Note: the PDK is modified. The flow below ran on IHP SG13G2 with a modified .lib file, in which the cells' delays, pin capacitances and power were randomly rescaled. The results are therefore not those of the original IHP SG13G2. The other PDK files (.lef, .gds, wire RC) are unchanged.

$ cat config.mk
export PLATFORM = ihp-sg13g2
export DESIGN_NAME = seg7_mux_driver_flat
export DESIGN_NICKNAME = d
export VERILOG_FILES = /design/src/rtl/seg7_mux_driver_pkg.sv /design/src/rtl/seg7_mux_driver_if.sv /design/src/rtl/seg7_mux_driver_hex_decode.sv /design/src/rtl/seg7_mux_driver.sv /design/src/flat_wrapper.sv
export SDC_FILE = /design/constraint.sdc
export NUM_CORES = 1
export LEC_CHECK = 0
export BUFFER_PORTS_ARGS = -buffer_cell sg13g2_buf_2
export CORE_MARGIN = 24
export CORE_UTILIZATION = 60
export CTS_CLUSTER_DIAMETER = 150
export DETAILED_ROUTE_END_ITERATION = 16
export LIB_FILES = /design/modified/sg13g2_stdcell_typ_1p20V_25C.lib
export PLACE_DENSITY = 0.95
export SLEW_MARGIN = 40
export SYNTH_ARGS = -nofsm -noshare
export SYNTH_HDL_FRONTEND = slang
export SYNTH_SLANG_ARGS = --single-unit
$ cat constraint.sdc
create_clock -name clk -period 3.96 [get_ports clk]
set_input_delay 1.188 -clock clk [delete_from_list [all_inputs] [get_ports clk]]
set_output_delay 1.188 -clock clk [all_outputs]
set_load 0.01 [all_outputs]
$ cat src/rtl/seg7_mux_driver_pkg.sv
// Shared types and constants for the multiplexed 7-segment driver.
// Segment vectors are ordered a..g with seg[0] = a, active-low.
package seg7_pkg;

  typedef logic [0:6] seg_t;

  localparam seg_t SEG_OFF = 7'b1111111;

  // Active-low hex glyphs, indexed by nibble value.
  localparam seg_t HEX_TABLE [16] = '{
    7'b0000001, 7'b1001111, 7'b0010010, 7'b0000110,
    7'b1001100, 7'b0100100, 7'b0100000, 7'b0001111,
    7'b0000000, 7'b0001100, 7'b0001000, 7'b1100000,
    7'b0110001, 7'b1000010, 7'b0110000, 7'b0111000
  };

  // Bits needed to hold 0..n-1, never less than 1.
  function automatic int unsigned clog2(input int unsigned n);
    int unsigned r;
    r = 1;
    for (int unsigned i = 1; i < 32; i++) begin
      if ((32'd1 << i) < n) r = i + 1;
    end
    return r;
  endfunction

endpackage

$ cat src/rtl/seg7_mux_driver_if.sv
// Display bus between the register-display path (master) and the
// 7-segment driver (slave): load strobe with its payload, plus the pins.
interface seg7_mux_driver_if #(
  parameter int unsigned NUM_DIGITS = 4
);
  import seg7_pkg::*;

  logic [4*NUM_DIGITS-1:0] value;
  logic [NUM_DIGITS-1:0]   dp_in;
  logic [NUM_DIGITS-1:0]   digit_en;
  logic                    load;
  seg_t                    seg;
  logic                    dp;
  logic [NUM_DIGITS-1:0]   an;
  logic                    frame_tick;

  modport master (
    output value, dp_in, digit_en, load,
    input  seg, dp, an, frame_tick
  );

  modport slave (
    input  value, dp_in, digit_en, load,
    output seg, dp, an, frame_tick
  );

endinterface

$ cat src/rtl/seg7_mux_driver_hex_decode.sv
// Combinational nibble to active-low segment pattern lookup.
module seg7_hex_decode
  import seg7_pkg::*;
(
  input  logic [3:0] nibble_i,
  output seg_t       seg_o
);

  // Table lookup of the glyph for the selected nibble.
  always_comb begin
    seg_o = HEX_TABLE[nibble_i];
  end

endmodule

$ cat src/rtl/seg7_mux_driver.sv
// Time-multiplexed common-anode 7-segment driver with per-slot ghost
// blanking and frame-aligned double buffering of the displayed value.
// Optional build macro: SEG7_LEADING_ZERO_BLANK_EN suppresses leading
// zero digits (digit 0 always shown) when a new value is committed.
module seg7_mux_driver
  import seg7_pkg::*;
#(
  parameter int unsigned NUM_DIGITS   = 4,
  parameter int unsigned SLOT_CYCLES  = 50000,
  parameter int unsigned BLANK_CYCLES = 500
) (
  input  logic             clk,
  input  logic             rst_n,
  seg7_mux_driver_if.slave bus
);

  localparam int unsigned      CNT_W     = clog2(SLOT_CYCLES);
  localparam int unsigned      IDX_W     = clog2(NUM_DIGITS);
  localparam logic [CNT_W-1:0] CNT_LAST  = CNT_W'(SLOT_CYCLES - 1);
  localparam logic [CNT_W-1:0] BLANK_END = CNT_W'(BLANK_CYCLES);
  localparam logic [IDX_W-1:0] IDX_LAST  = IDX_W'(NUM_DIGITS - 1);

  logic [CNT_W-1:0]        cnt_q, cnt_d;
  logic [IDX_W-1:0]        idx_q, idx_d;
  logic                    wrapped_q;
  logic                    slot_end, frame_end;

  logic [4*NUM_DIGITS-1:0] pend_val_q, pend_val_d;
  logic [NUM_DIGITS-1:0]   pend_dp_q, pend_dp_d;
  logic [NUM_DIGITS-1:0]   pend_en_q, pend_en_d;
  logic [4*NUM_DIGITS-1:0] act_val_q, act_val_d;
  logic [NUM_DIGITS-1:0]   act_dp_q, act_dp_d;
  logic [NUM_DIGITS-1:0]   act_en_q, act_en_d;

  logic [3:0]              nibble;
  seg_t                    nibble_seg;

  seg_t                    seg_q, seg_d;
  logic                    dp_q, dp_d;
  logic [NUM_DIGITS-1:0]   an_q, an_d;
  logic                    tick_q;

  // Slot counter and digit index sequencing.
  always_comb begin
    slot_end  = (cnt_q == CNT_LAST);
    frame_end = slot_end && (idx_q == IDX_LAST);
    cnt_d     = slot_end ? '0 : cnt_q + 1'b1;
    idx_d     = idx_q;
    if (slot_end) idx_d = (idx_q == IDX_LAST) ? '0 : idx_q + 1'b1;
  end

  // Pending capture on load; commit to active at the frame wrap.
  // The commit reads the already-updated pending value, which gives the
  // same-cycle bypass for a load landing exactly on the wrap.
  always_comb begin
    pend_val_d = pend_val_q;
    pend_dp_d  = pend_dp_q;
    pend_en_d  = pend_en_q;
    if (bus.load) begin
      pend_val_d = bus.value;
      pend_dp_d  = bus.dp_in;
      pend_en_d  = bus.digit_en;
    end
    act_val_d = act_val_q;
    act_dp_d  = act_dp_q;
    act_en_d  = act_en_q;
    if (frame_end) begin
      act_val_d = pend_val_d;
      act_dp_d  = pend_dp_d;
      act_en_d  = pend_en_d;
`ifdef SEG7_LEADING_ZERO_BLANK_EN
      for (int unsigned k = 1; k < NUM_DIGITS; k++) begin
        if ((pend_val_d >> (4*k)) == '0) act_en_d[k] = 1'b0;
      end
`endif
    end
  end

  // Scan position and display buffers.
  always_ff @(posedge clk or negedge rst_n) begin
    if (!rst_n) begin
      cnt_q      <= '0;
      idx_q      <= '0;
      wrapped_q  <= 1'b0;
      pend_val_q <= '0;
      pend_dp_q  <= '0;
      pend_en_q  <= '0;
      act_val_q  <= '0;
      act_dp_q   <= '0;
      act_en_q   <= '0;
    end else begin
      cnt_q      <= cnt_d;
      idx_q      <= idx_d;
      wrapped_q  <= frame_end;
      pend_val_q <= pend_val_d;
      pend_dp_q  <= pend_dp_d;
      pend_en_q  <= pend_en_d;
      act_val_q  <= act_val_d;
      act_dp_q   <= act_dp_d;
      act_en_q   <= act_en_d;
    end
  end

  // Select the active nibble of the digit being scanned.
  always_comb begin
    nibble = act_val_q[4*idx_q +: 4];
  end

  seg7_hex_decode u_dec (
    .nibble_i (nibble),
    .seg_o    (nibble_seg)
  );

  // Pin values for the current scan position: dark gap, then the digit.
  always_comb begin
    an_d  = '1;
    seg_d = SEG_OFF;
    dp_d  = 1'b1;
    if (cnt_q >= BLANK_END) begin
      an_d[idx_q] = 1'b0;
      if (act_en_q[idx_q]) begin
        seg_d = nibble_seg;
        dp_d  = ~act_dp_q[idx_q];
      end
    end
  end

  // Output registers; frame_tick follows the wrap by one cycle so it
  // lines up with the first digit-0 pin values.
  always_ff @(posedge clk or negedge rst_n) begin
    if (!rst_n) begin
      seg_q  <= SEG_OFF;
      dp_q   <= 1'b1;
      an_q   <= '1;
      tick_q <= 1'b0;
    end else begin
      seg_q  <= seg_d;
      dp_q   <= dp_d;
      an_q   <= an_d;
      tick_q <= wrapped_q;
    end
  end

  // Drive the bus pins from the registers.
  always_comb begin
    bus.seg        = seg_q;
    bus.dp         = dp_q;
    bus.an         = an_q;
    bus.frame_tick = tick_q;
  end

endmodule

$ cat src/flat_wrapper.sv
// flat-port wrapper written by rule: the top's interface ports become plain ports
module seg7_mux_driver_flat import seg7_pkg::*;
#(
  parameter int unsigned NUM_DIGITS   = 4,
  parameter int unsigned SLOT_CYCLES  = 50000,
  parameter int unsigned BLANK_CYCLES = 500
)
  (clk, rst_n, bus_value, bus_dp_in, bus_digit_en, bus_load, bus_seg, bus_dp, bus_an, bus_frame_tick);
  seg7_mux_driver_if #(.NUM_DIGITS(NUM_DIGITS)) bus_i ();
  input  logic clk;
  input  logic rst_n;
  input wire logic [$bits(bus_i.value)-1:0] bus_value;
  input wire logic [$bits(bus_i.dp_in)-1:0] bus_dp_in;
  input wire logic [$bits(bus_i.digit_en)-1:0] bus_digit_en;
  input wire logic [$bits(bus_i.load)-1:0] bus_load;
  output wire logic [$bits(bus_i.seg)-1:0] bus_seg;
  output wire logic [$bits(bus_i.dp)-1:0] bus_dp;
  output wire logic [$bits(bus_i.an)-1:0] bus_an;
  output wire logic [$bits(bus_i.frame_tick)-1:0] bus_frame_tick;
  assign bus_i.value = bus_value;
  assign bus_i.dp_in = bus_dp_in;
  assign bus_i.digit_en = bus_digit_en;
  assign bus_i.load = bus_load;
  assign bus_seg = bus_i.seg;
  assign bus_dp = bus_i.dp;
  assign bus_an = bus_i.an;
  assign bus_frame_tick = bus_i.frame_tick;
  seg7_mux_driver #(.NUM_DIGITS(NUM_DIGITS), .SLOT_CYCLES(SLOT_CYCLES), .BLANK_CYCLES(BLANK_CYCLES)) u_core (.clk(clk), .rst_n(rst_n), .bus(bus_i));
endmodule
$ cat ihp-sg13g2_excerpts/config.mk
# Excerpt of ihp-sg13g2/config.mk
# The design's config.mk overrides what is set with ?=.
export DONT_USE_CELLS += \
sg13g2_lgcp_1 \
sg13g2_sighold \
sg13g2_slgcp_1 \
sg13g2_dfrbp_2
export IO_PLACER_V ?= Metal2
export IO_PLACER_H ?= Metal3
export MIN_ROUTING_LAYER    ?= Metal2
export MAX_ROUTING_LAYER    ?= Metal5
$ cat ihp-sg13g2_excerpts/tech.lef
# Excerpt of ihp-sg13g2/lef/sg13g2_tech.lef
LAYER Metal2
  TYPE ROUTING ;
  DIRECTION VERTICAL ;
  PITCH 0.48 ;
  WIDTH 0.20 ;
END Metal2
LAYER Metal3
  TYPE ROUTING ;
  DIRECTION HORIZONTAL ;
  PITCH 0.42 ;
  WIDTH 0.20 ;
END Metal3
LAYER Metal4
  TYPE ROUTING ;
  DIRECTION VERTICAL ;
  PITCH 0.48 ;
  WIDTH 0.20 ;
END Metal4
LAYER Metal5
  TYPE ROUTING ;
  DIRECTION HORIZONTAL ;
  PITCH 0.42 ;
  WIDTH 0.20 ;
END Metal5
# Excerpt of ihp-sg13g2/lef/sg13g2_stdcell.lef
SITE CoreSite
  CLASS CORE ;
  SIZE 0.48 BY 3.78 ;
END CoreSite
$ cat ihp-sg13g2_excerpts/setRC.tcl
# Excerpt of ihp-sg13g2/setRC.tcl
# kohm/um and pF/um, for estimates until the routed wires are extracted.
set_layer_rc -layer Metal2 -resistance 2.53519E-03 -capacitance 1.69121E-04
set_layer_rc -layer Metal3 -resistance 1.54329E-03 -capacitance 1.82832E-04
set_layer_rc -layer Metal4 -resistance 6.31424E-04 -capacitance 1.66454E-04
set_layer_rc -layer Metal5 -resistance 6.84051E-04 -capacitance 8.57431E-05
set_wire_rc -signal -resistance 2.07259E-03 -capacitance 1.73072E-04
set_wire_rc -clock -resistance 2.48603E-03 -capacitance 1.44812E-04
$ cat ihp-sg13g2_excerpts/modified/cells.lib
/* modified .lib (not the original values) */
/* Excerpt of the modified library that the flow read. It holds, for a selection of cell families,
   the type with the most total area after synthesis. It also covers part of the worst setup path
   after synthesis. Delay tables are given for some arcs of that path, cut to the rows and columns
   near its slews and loads. Of an arc's conditions, only those that set its delay on the path are
   kept. Further tables are examples, with their first few index points only. Everything else is
   left out. */
/* /design/modified/sg13g2_stdcell_typ_1p20V_25C.lib (modified) */
library (sg13g2_stdcell_typ_1p20V_25C) {
  delay_model : table_lookup;
  capacitive_load_unit (1,pf);
  leakage_power_unit : "1pW";
  time_unit : "1ns";
  voltage_unit : "1V";
  nom_voltage : 1.2;
  power_lut_template (POWER_7x7ds1) {
    variable_1 : input_transition_time;
    variable_2 : total_output_net_capacitance;
  }
  lu_table_template (TIMING_DELAY_7x7ds1) {
    variable_1 : input_net_transition;
    variable_2 : total_output_net_capacitance;
  }
  power_lut_template (passive_POWER_7x1ds1) {
    variable_1 : input_transition_time;
  }
  cell (sg13g2_a221oi_1) {
    area : 14.5152;
    cell_leakage_power : 140.492;
    pin (Y) {
      direction : "output";
      function : "!((A1*A2)+(B1*B2)+C1)";
      max_capacitance : 0.3;
      timing () {
        related_pin : "A1";
        timing_sense : negative_unate;
        timing_type : combinational;
        cell_rise (TIMING_DELAY_7x7ds1) {
          index_1 ("0.0186, 0.0966, 0.174");
          index_2 ("0.001, 0.0234, 0.039");
          values ( \
            "0.116401, 0.335012, 0.484964", \
            "0.147299, 0.368202, 0.518527", \
            "0.168744, 0.393221, 0.543865" \
          );
        }
      }
    }
    pin (A1) {
      direction : "input";
      capacitance : 0.00293688;
    }
    pin (A2) {
      direction : "input";
      capacitance : 0.00297245;
    }
    pin (B1) {
      direction : "input";
      capacitance : 0.00289528;
    }
    pin (B2) {
      direction : "input";
      capacitance : 0.00299038;
    }
    pin (C1) {
      direction : "input";
      capacitance : 0.00282734;
    }
  }
  cell (sg13g2_and2_1) {
    area : 9.072;
    cell_leakage_power : 116.969;
    pin (X) {
      direction : "output";
      function : "(A*B)";
      max_capacitance : 0.3;
      timing () {
        related_pin : "A";
        timing_sense : positive_unate;
        timing_type : combinational;
        cell_rise (TIMING_DELAY_7x7ds1) {
          index_1 ("0.0186, 0.0966, 0.174");
          index_2 ("0.001, 0.0234, 0.039");
          values ( \
            "0.0815459, 0.166151, 0.219906", \
            "0.121139, 0.206941, 0.260603", \
            "0.147122, 0.23394, 0.287879" \
          );
        }
      }
    }
    pin (A) {
      direction : "input";
      capacitance : 0.00211032;
    }
    pin (B) {
      direction : "input";
      capacitance : 0.00210498;
    }
  }
  cell (sg13g2_buf_1) {
    area : 7.2576;
    cell_leakage_power : 102.595;
    pin (X) {
      direction : "output";
      function : "A";
      max_capacitance : 0.3;
      timing () {
        related_pin : "A";
        timing_sense : positive_unate;
        timing_type : combinational;
        cell_rise (TIMING_DELAY_7x7ds1) {
          index_1 ("0.0186, 0.0966");
          index_2 ("0.001, 0.0234, 0.039, 0.0648");
          values ( \
            "0.0467188, 0.108396, 0.149358, 0.21697", \
            "0.0779958, 0.140274, 0.181302, 0.248809" \
          );
        }
      }
    }
    pin (A) {
      direction : "input";
      capacitance : 0.00167491;
    }
  }
  cell (sg13g2_dfrbpq_1) {
    area : 48.9888;
    cell_leakage_power : 326.73;
    pin (Q) {
      direction : "output";
      function : "IQ";
      max_capacitance : 0.3;
      timing () {
        related_pin : "CLK";
        timing_sense : non_unate;
        timing_type : rising_edge;
        cell_rise (TIMING_DELAY_7x7ds1) {
          index_1 ("0.0186, 0.0966");
          index_2 ("0.001, 0.0234");
          values ( \
            "0.207895, 0.294669", \
            "0.257864, 0.345404" \
          );
        }
      }
    }
    pin (CLK) {
      direction : "input";
      capacitance : 0.00288047;
      internal_power () {
        rise_power (passive_POWER_7x1ds1) {
          index_1 ("0.0186, 0.0966, 0.174");
          values ( \
            "0.013919, 0.0134322, 0.0134655" \
          );
        }
      }
    }
    pin (D) {
      direction : "input";
      capacitance : 0.0014764;
    }
    pin (RESET_B) {
      direction : "input";
      capacitance : 0.00529013;
    }
    ff (IQ,IQN) {
      clear : "RESET_B'";
      clocked_on : "CLK";
      next_state : "D";
    }
  }
  cell (sg13g2_inv_1) {
    area : 5.4432;
    cell_leakage_power : 41.5821;
    pin (Y) {
      direction : "output";
      function : "!(A)";
      max_capacitance : 0.3;
      timing () {
        related_pin : "A";
        timing_sense : negative_unate;
        timing_type : combinational;
        cell_rise (TIMING_DELAY_7x7ds1) {
          index_1 ("0.0186, 0.0966");
          index_2 ("0.001, 0.0234, 0.039");
          values ( \
            "0.0261172, 0.107819, 0.162734", \
            "0.0505884, 0.161771, 0.218874" \
          );
        }
      }
    }
    pin (A) {
      direction : "input";
      capacitance : 0.00295347;
    }
  }
  cell (sg13g2_mux2_1) {
    area : 18.144;
    cell_leakage_power : 152.73;
    pin (X) {
      direction : "output";
      function : "(!S*A0)+(S*A1)";
      max_capacitance : 0.3;
      timing () {
        related_pin : "A1";
        timing_sense : positive_unate;
        timing_type : combinational;
        cell_fall (TIMING_DELAY_7x7ds1) {
          index_1 ("0.0186, 0.0966");
          index_2 ("0.001, 0.0234");
          values ( \
            "0.123182, 0.218145", \
            "0.163417, 0.259635" \
          );
        }
      }
      timing () {
        related_pin : "S";
        timing_sense : negative_unate;
        timing_type : combinational;
        when : "(A0 * !A1)";
        cell_fall (TIMING_DELAY_7x7ds1) {
          index_1 ("0.0966, 0.174, 0.3294");
          index_2 ("0.001, 0.0234");
          values ( \
            "0.21843, 0.302256", \
            "0.245448, 0.329124", \
            "0.284203, 0.367999" \
          );
        }
      }
      internal_power () {
        related_pin : "S";
        rise_power (POWER_7x7ds1) {
          index_1 ("0.0186, 0.0966");
          index_2 ("0.001, 0.0234");
          values ( \
            "0.015249, 0.0158884", \
            "0.0150955, 0.0157025" \
          );
        }
      }
    }
    pin (A0) {
      direction : "input";
      capacitance : 0.00216883;
    }
    pin (A1) {
      direction : "input";
      capacitance : 0.00225;
    }
    pin (S) {
      direction : "input";
      capacitance : 0.00393924;
    }
  }
  cell (sg13g2_nand2_1) {
    area : 7.2576;
    cell_leakage_power : 55.247;
    pin (Y) {
      direction : "output";
      function : "!(A*B)";
      max_capacitance : 0.3;
      timing () {
        related_pin : "A";
        timing_sense : negative_unate;
        timing_type : combinational;
        cell_rise (TIMING_DELAY_7x7ds1) {
          index_1 ("0.0186, 0.0966");
          index_2 ("0.001, 0.0234, 0.039");
          values ( \
            "0.0306693, 0.117261, 0.17563", \
            "0.0590026, 0.174843, 0.235293" \
          );
        }
      }
    }
    pin (A) {
      direction : "input";
      capacitance : 0.0024819;
    }
    pin (B) {
      direction : "input";
      capacitance : 0.00256118;
    }
  }
  cell (sg13g2_nor2_1) {
    area : 7.2576;
    cell_leakage_power : 66.3388;
    pin (Y) {
      direction : "output";
      function : "!(A+B)";
      max_capacitance : 0.3;
      timing () {
        related_pin : "A";
        timing_sense : negative_unate;
        timing_type : combinational;
        cell_rise (TIMING_DELAY_7x7ds1) {
          index_1 ("0.0186, 0.0966, 0.174");
          index_2 ("0.001, 0.0234");
          values ( \
            "0.0335583, 0.138334", \
            "0.0524885, 0.163232", \
            "0.0627744, 0.184957" \
          );
        }
      }
    }
    pin (A) {
      direction : "input";
      capacitance : 0.00270621;
    }
    pin (B) {
      direction : "input";
      capacitance : 0.00259796;
    }
  }
  cell (sg13g2_o21ai_1) {
    area : 9.072;
    cell_leakage_power : 151.968;
    pin (Y) {
      direction : "output";
      function : "!((A1+A2)*B1)";
      max_capacitance : 0.3;
      timing () {
        related_pin : "A1";
        timing_sense : negative_unate;
        timing_type : combinational;
        cell_rise (TIMING_DELAY_7x7ds1) {
          index_1 ("0.0186, 0.0966");
          index_2 ("0.001, 0.0234");
          values ( \
            "0.0715204, 0.239281", \
            "0.102023, 0.273954" \
          );
        }
      }
    }
    pin (A1) {
      direction : "input";
      capacitance : 0.00289953;
    }
    pin (A2) {
      direction : "input";
      capacitance : 0.00287292;
    }
    pin (B1) {
      direction : "input";
      capacitance : 0.00276028;
    }
  }
  cell (sg13g2_xnor2_1) {
    area : 14.5152;
    cell_leakage_power : 144.128;
    pin (Y) {
      direction : "output";
      function : "!(A^B)";
      max_capacitance : 0.3;
      timing () {
        related_pin : "A";
        timing_sense : non_unate;
        timing_type : combinational;
        cell_rise (TIMING_DELAY_7x7ds1) {
          index_1 ("0.0186, 0.0966");
          index_2 ("0.001, 0.0234");
          values ( \
            "0.0625555, 0.214377", \
            "0.0942285, 0.25137" \
          );
        }
      }
      internal_power () {
        related_pin : "B";
        rise_power (POWER_7x7ds1) {
          index_1 ("0.0186, 0.0966, 0.174");
          index_2 ("0.001, 0.0234");
          values ( \
            "0.0132047, 0.0131499", \
            "0.012645, 0.0129067", \
            "0.0126543, 0.0129298" \
          );
        }
      }
    }
    pin (A) {
      direction : "input";
      capacitance : 0.00432878;
    }
    pin (B) {
      direction : "input";
      capacitance : 0.003918;
    }
  }
}
The following results are with the modified .lib, not the original.
# Cells and area after synthesis, for the excerpt's cell types
# synth_cell_usage
cell,count,total_area_um2
dfrbpq_1,80,3919.1
mux2_1,49,889.1
xnor2_1,12,174.2
nor2_1,14,101.6
inv_1,18,98.0
nand2_1,11,79.8
a221oi_1,5,72.6
buf_1,7,50.8
o21ai_1,5,45.4
and2_1,3,27.2
other types (18),49,731.2
total,253,6188.9

# Worst setup path after synthesis, arc by arc
# Ideal clock, no wire load.
# synth_path_start
path_type,input -> register
input_arrival_ns,1.1880
# synth_arcs
cell,pins,edge_in_out,input_transition_ns,load_pF,cell_delay_ns
buf_1,A->X,rise->rise,0.0000,0.0193,0.0895
buf_1,A->X,rise->rise,0.0819,0.0398,0.1772
mux2_1,S->X,rise->fall,0.1596,0.0037,0.2505
mux2_1,A1->X,fall->fall,0.0472,0.0015,0.1400
# synth_capture
arrival_time_ns,1.8453
required_ns,3.7938
slack_ns,1.9485

The following results are with the modified .lib, not the original.
==> impl_metrics.env <==
export IMPL_cts_tree="done"
export IMPL_reg2reg_slack_ns=2.27
export IMPL_clk_latency_ns=0.27
export IMPL_grt_pass1_vias=2233
export IMPL_vias=2085
export IMPL_arrival_ns=2.07
export IMPL_hp_class="flip-flop to flip-flop"
export IMPL_placed_cell_area_sq_um=6595
export IMPL_fin_nets=351
export IMPL_hp_start="u_core.wrapped_q"
export IMPL_drive_gt1_frac=0.1925
export IMPL_slew_headroom=0.8352
export IMPL_first_pass_iters=4
export IMPL_rsz0062_at_grt="false"
export IMPL_syn_nets=280
export IMPL_post_synth_top_area_cell="dfrbpq_1"
export IMPL_diodes=0
export IMPL_worst_r2r_endpoint="u_core.bus.seg[3]"
export IMPL_core_sq_um=9954
export IMPL_rows=26
export IMPL_worst_path_buf_inv=3
export IMPL_drc=0
export IMPL_min_path_cells=0
export IMPL_gr_total_overflow=0
export IMPL_cts_resized=0
export IMPL_chipHeight_microns=149.6
export IMPL_hold_ws_ns=0.2620
export IMPL_netlist_top_cells_area="dfrbpq_1 (63%), mux2_1 (14%), mux4_1 (3.7%)"
export IMPL_first_iter_violations=107
export IMPL_dpl_worst_slack_ns=1.727
export IMPL_synthCells=253
export IMPL_tap_cells=0
export IMPL_ys_seq_area_frac=0.6332
export IMPL_clkSinkCount=80
export IMPL_max_stage_delay_ns=0.28
export IMPL_startpoint="bus_load"
export IMPL_hold_end="u_core.bus.frame_tick"
export IMPL_grt_max_degree=17
export IMPL_post_route_cell_area_sq_um=6987
export IMPL_drt_wl_total_microns=9497
export IMPL_syn_area_sq_um=6189
export IMPL_htree_levels=4
export IMPL_outcome="complete, but fails checks"
export IMPL_portBuffers=39
export IMPL_start_kind="input pin"
export IMPL_worstPathMaxFanout=8
export IMPL_grt_busiest_layer="Metal2"
export IMPL_leakagePower_nw=214.2
export IMPL_syn_to_final_growth_pct=12.90
export IMPL_fin_tns_setup_ns=0
export IMPL_grt_pass1_wl_microns=14800
export IMPL_cts_root_buf="buf_4"
export IMPL_synth_cell_type_count=28
export IMPL_violations="fanout limit"
export IMPL_ir_worst_vdd_mv=1.410
export IMPL_layout_min_cycle_time_ns=1.958
export IMPL_grt_usage=0.06168
export IMPL_setup_viol=0
export IMPL_clk_pin_slew_worst_paths_ns=0.03
export IMPL_pin_count=40
export IMPL_worstMarginPinSlew_ns=0.4133
export IMPL_drtAntennaViolNets=0
export IMPL_r2r_cells=6
export IMPL_die_w_microns=149.6
export IMPL_gp_congestion=0.4922
export IMPL_synth_seq_cells=80
export IMPL_ctsHoldBuffers=0
export IMPL_initial_utilization=0.6218
export IMPL_grt_use_metal2=0.1536
export IMPL_wl_metal2_microns=5096
export IMPL_fin_skew_ns=0.003272
export IMPL_clock_path_buffers=2
export IMPL_r2r_start="u_core.idx_q[1]"
export IMPL_synth_top_area_share=0.6332
export IMPL_required_ns=4.07
export IMPL_dp_hpwl_microns=6944
export IMPL_hold_violations=0
export IMPL_crit_slowest_cell="mux2_1"
export IMPL_power_density_nw_per_um2=311.5
export IMPL_path_cells="buf_2 -> buf_1 -> buf_1 -> mux2_1 -> mux2_1"
export IMPL_ys_flop_type="dfrbpq_1"
export IMPL_antenna_found_initial=0
export IMPL_wl_metal3_microns=4163
export IMPL_yosysWarnings=1
export IMPL_worstSetupPathType="input pin to flip-flop"
export IMPL_wl_per_cell_microns=29.49
export IMPL_end_kind="flip-flop"
export IMPL_fin_ws_ns=2.002
export IMPL_syn_avg_cell_area_sq_um=24.46
export IMPL_fmax_mhz=510.7
export IMPL_route_metal4_wl_microns=237
export IMPL_numCtsBuffers=17
export IMPL_postCtsSetupRepairBufs=0
export IMPL_die_area_sq_um=22370
export IMPL_viasPerCell=6.475
export IMPL_use_metal4=0.0008300
export IMPL_drv_fanout=1
export IMPL_drv_cap=0
export IMPL_fin_crit_sh=0.4944
export IMPL_use_metal3=0.09866
export IMPL_critical_path_top_delay_family="multiplexers"
export IMPL_final_max_slew_viol_count=0
==> sequential cells by signal, summed over array words and instances (netlist names) <==
| signal | count |
|---|---|
| u_core.pend_en_q | 4 |
| u_core.act_val_q | 16 |
| u_core.act_dp_q | 4 |
| u_core.idx_q | 2 |
| u_core.bus.frame_tick | 1 |
| u_core.pend_dp_q | 4 |
| u_core.pend_val_q | 16 |
| u_core.bus.dp | 1 |
| u_core.bus.seg | 7 |
| u_core.bus.an | 4 |
| u_core.cnt_q | 16 |
| u_core.act_en_q | 4 |
| u_core.wrapped_q | 1 |
==> synthesized netlist by cell type (2+ instances only) <==
master,number
buf_1,7
and2_1,3
xor2_1,5
xnor2_1,12
nand4_1,4
nor2_1,14
nand2_1,11
nor4_2,2
mux4_1,6
nor3_1,10
dfrbpq_1,80
o21ai_1,5
buf_8,2
nor4_1,2
nand3_1,5
inv_2,2
mux2_1,49
nor2b_1,3
a221oi_1,5
inv_1,18
==> worst max-delay path by stage <==
stage,endpoint,cells past startpoint
2_1_floorplan,u_core.act_dp_q[1],4
3_3_place_gp,u_core.cnt_q[12],5
3_5_place_dp,u_core.cnt_q[12],5
4_1_cts,u_core.act_val_q[10],5
5_1_grt,u_core.cnt_q[12],5
6_report,u_core.act_val_q[10],5
==> final cells by class <==
type                            instances  area [sq um]
Clock buffer                           17         391.9
Fill cell                             407          2967
Inverter                               20         112.5
Multi-Input combinational cell        142          2036
Sequential cell                        80          3919
Timing Repair Buffer                   63         528.0
==> cells by family after synthesis <==
kind of cell              after synthesis  synth area share
DFF                                    80            0.6332
and+or+nand+nor                        58           0.08590
muxes                                  55            0.1806
AOI/OAI and AO/OA                      12           0.02257
buffers and inverters                  31           0.03782
xor gates and xnor gates               17           0.03987
==> layer usage <==
layer,up-vias,part of all wire
Metal1,1091,-
Metal2,956,0.54
Metal3,38,0.44
Metal4,0,0.025
Metal5,-,0
==> through the flow <==
stage | utilization | power [mW] | instances
final | 0.7020 | 2.176 | 322
after global routing | 0.7020 | 2.224 | 322
after CTS | 0.7020 | 2.188 | 322
after detailed placement | 0.6626 | 1.477 | 305
after global placement | 0.6626 | 1.474 | 305
after floorplan | - | 1.443 | 253
==> cell usage in the layout (no fill, tap or decap) <==
cell / netlist / final
dfrbpq_1: 80 / 80
mux2_1: 49 / 49
buf_2: 1 / 39
buf_1: 7 / 24
inv_1: 18 / 18
buf_8: 2 / 16
nor2_1: 14 / 14
xnor2_1: 12 / 12
nand2_1: 11 / 11
nor3_1: 10 / 10
mux4_1: 6 / 6
nand3_1: 5 / 5
o21ai_1: 5 / 5
xor2_1: 5 / 5
a221oi_1: 5 / 5
nand4_1: 4 / 4
nor2b_1: 3 / 3
and2_1: 3 / 3
inv_2: 2 / 2
nor4_2: 2 / 2
nor4_1: 2 / 2
nand2b_1: 1 / 1
a21oi_1: 1 / 1
a21o_1: 1 / 1
and4_2: 1 / 1
and4_1: 1 / 1
nor2_2: 1 / 1
buf_4: 1 / 1
==> worst register-to-register path, stage by stage (launching register included) <==
cell	delay (ns)
dfrbpq_1	0.42
mux4_1	0.48
buf_1	0.14
nor2b_1	0.16
nand2_1	0.16
a21oi_1	0.10
nor3_1	0.05
==> report_power, final <==
group | total [mW] | internal, mW | switching, mW
sequential | 1.40 | 1.40 | 0.00415
combinational | 0.0623 | 0.0398 | 0.0225
clock | 0.711 | 0.534 | 0.177
total | 2.18 | 1.97 | 0.203
Note: power is estimated with default switching activity, not from simulation.
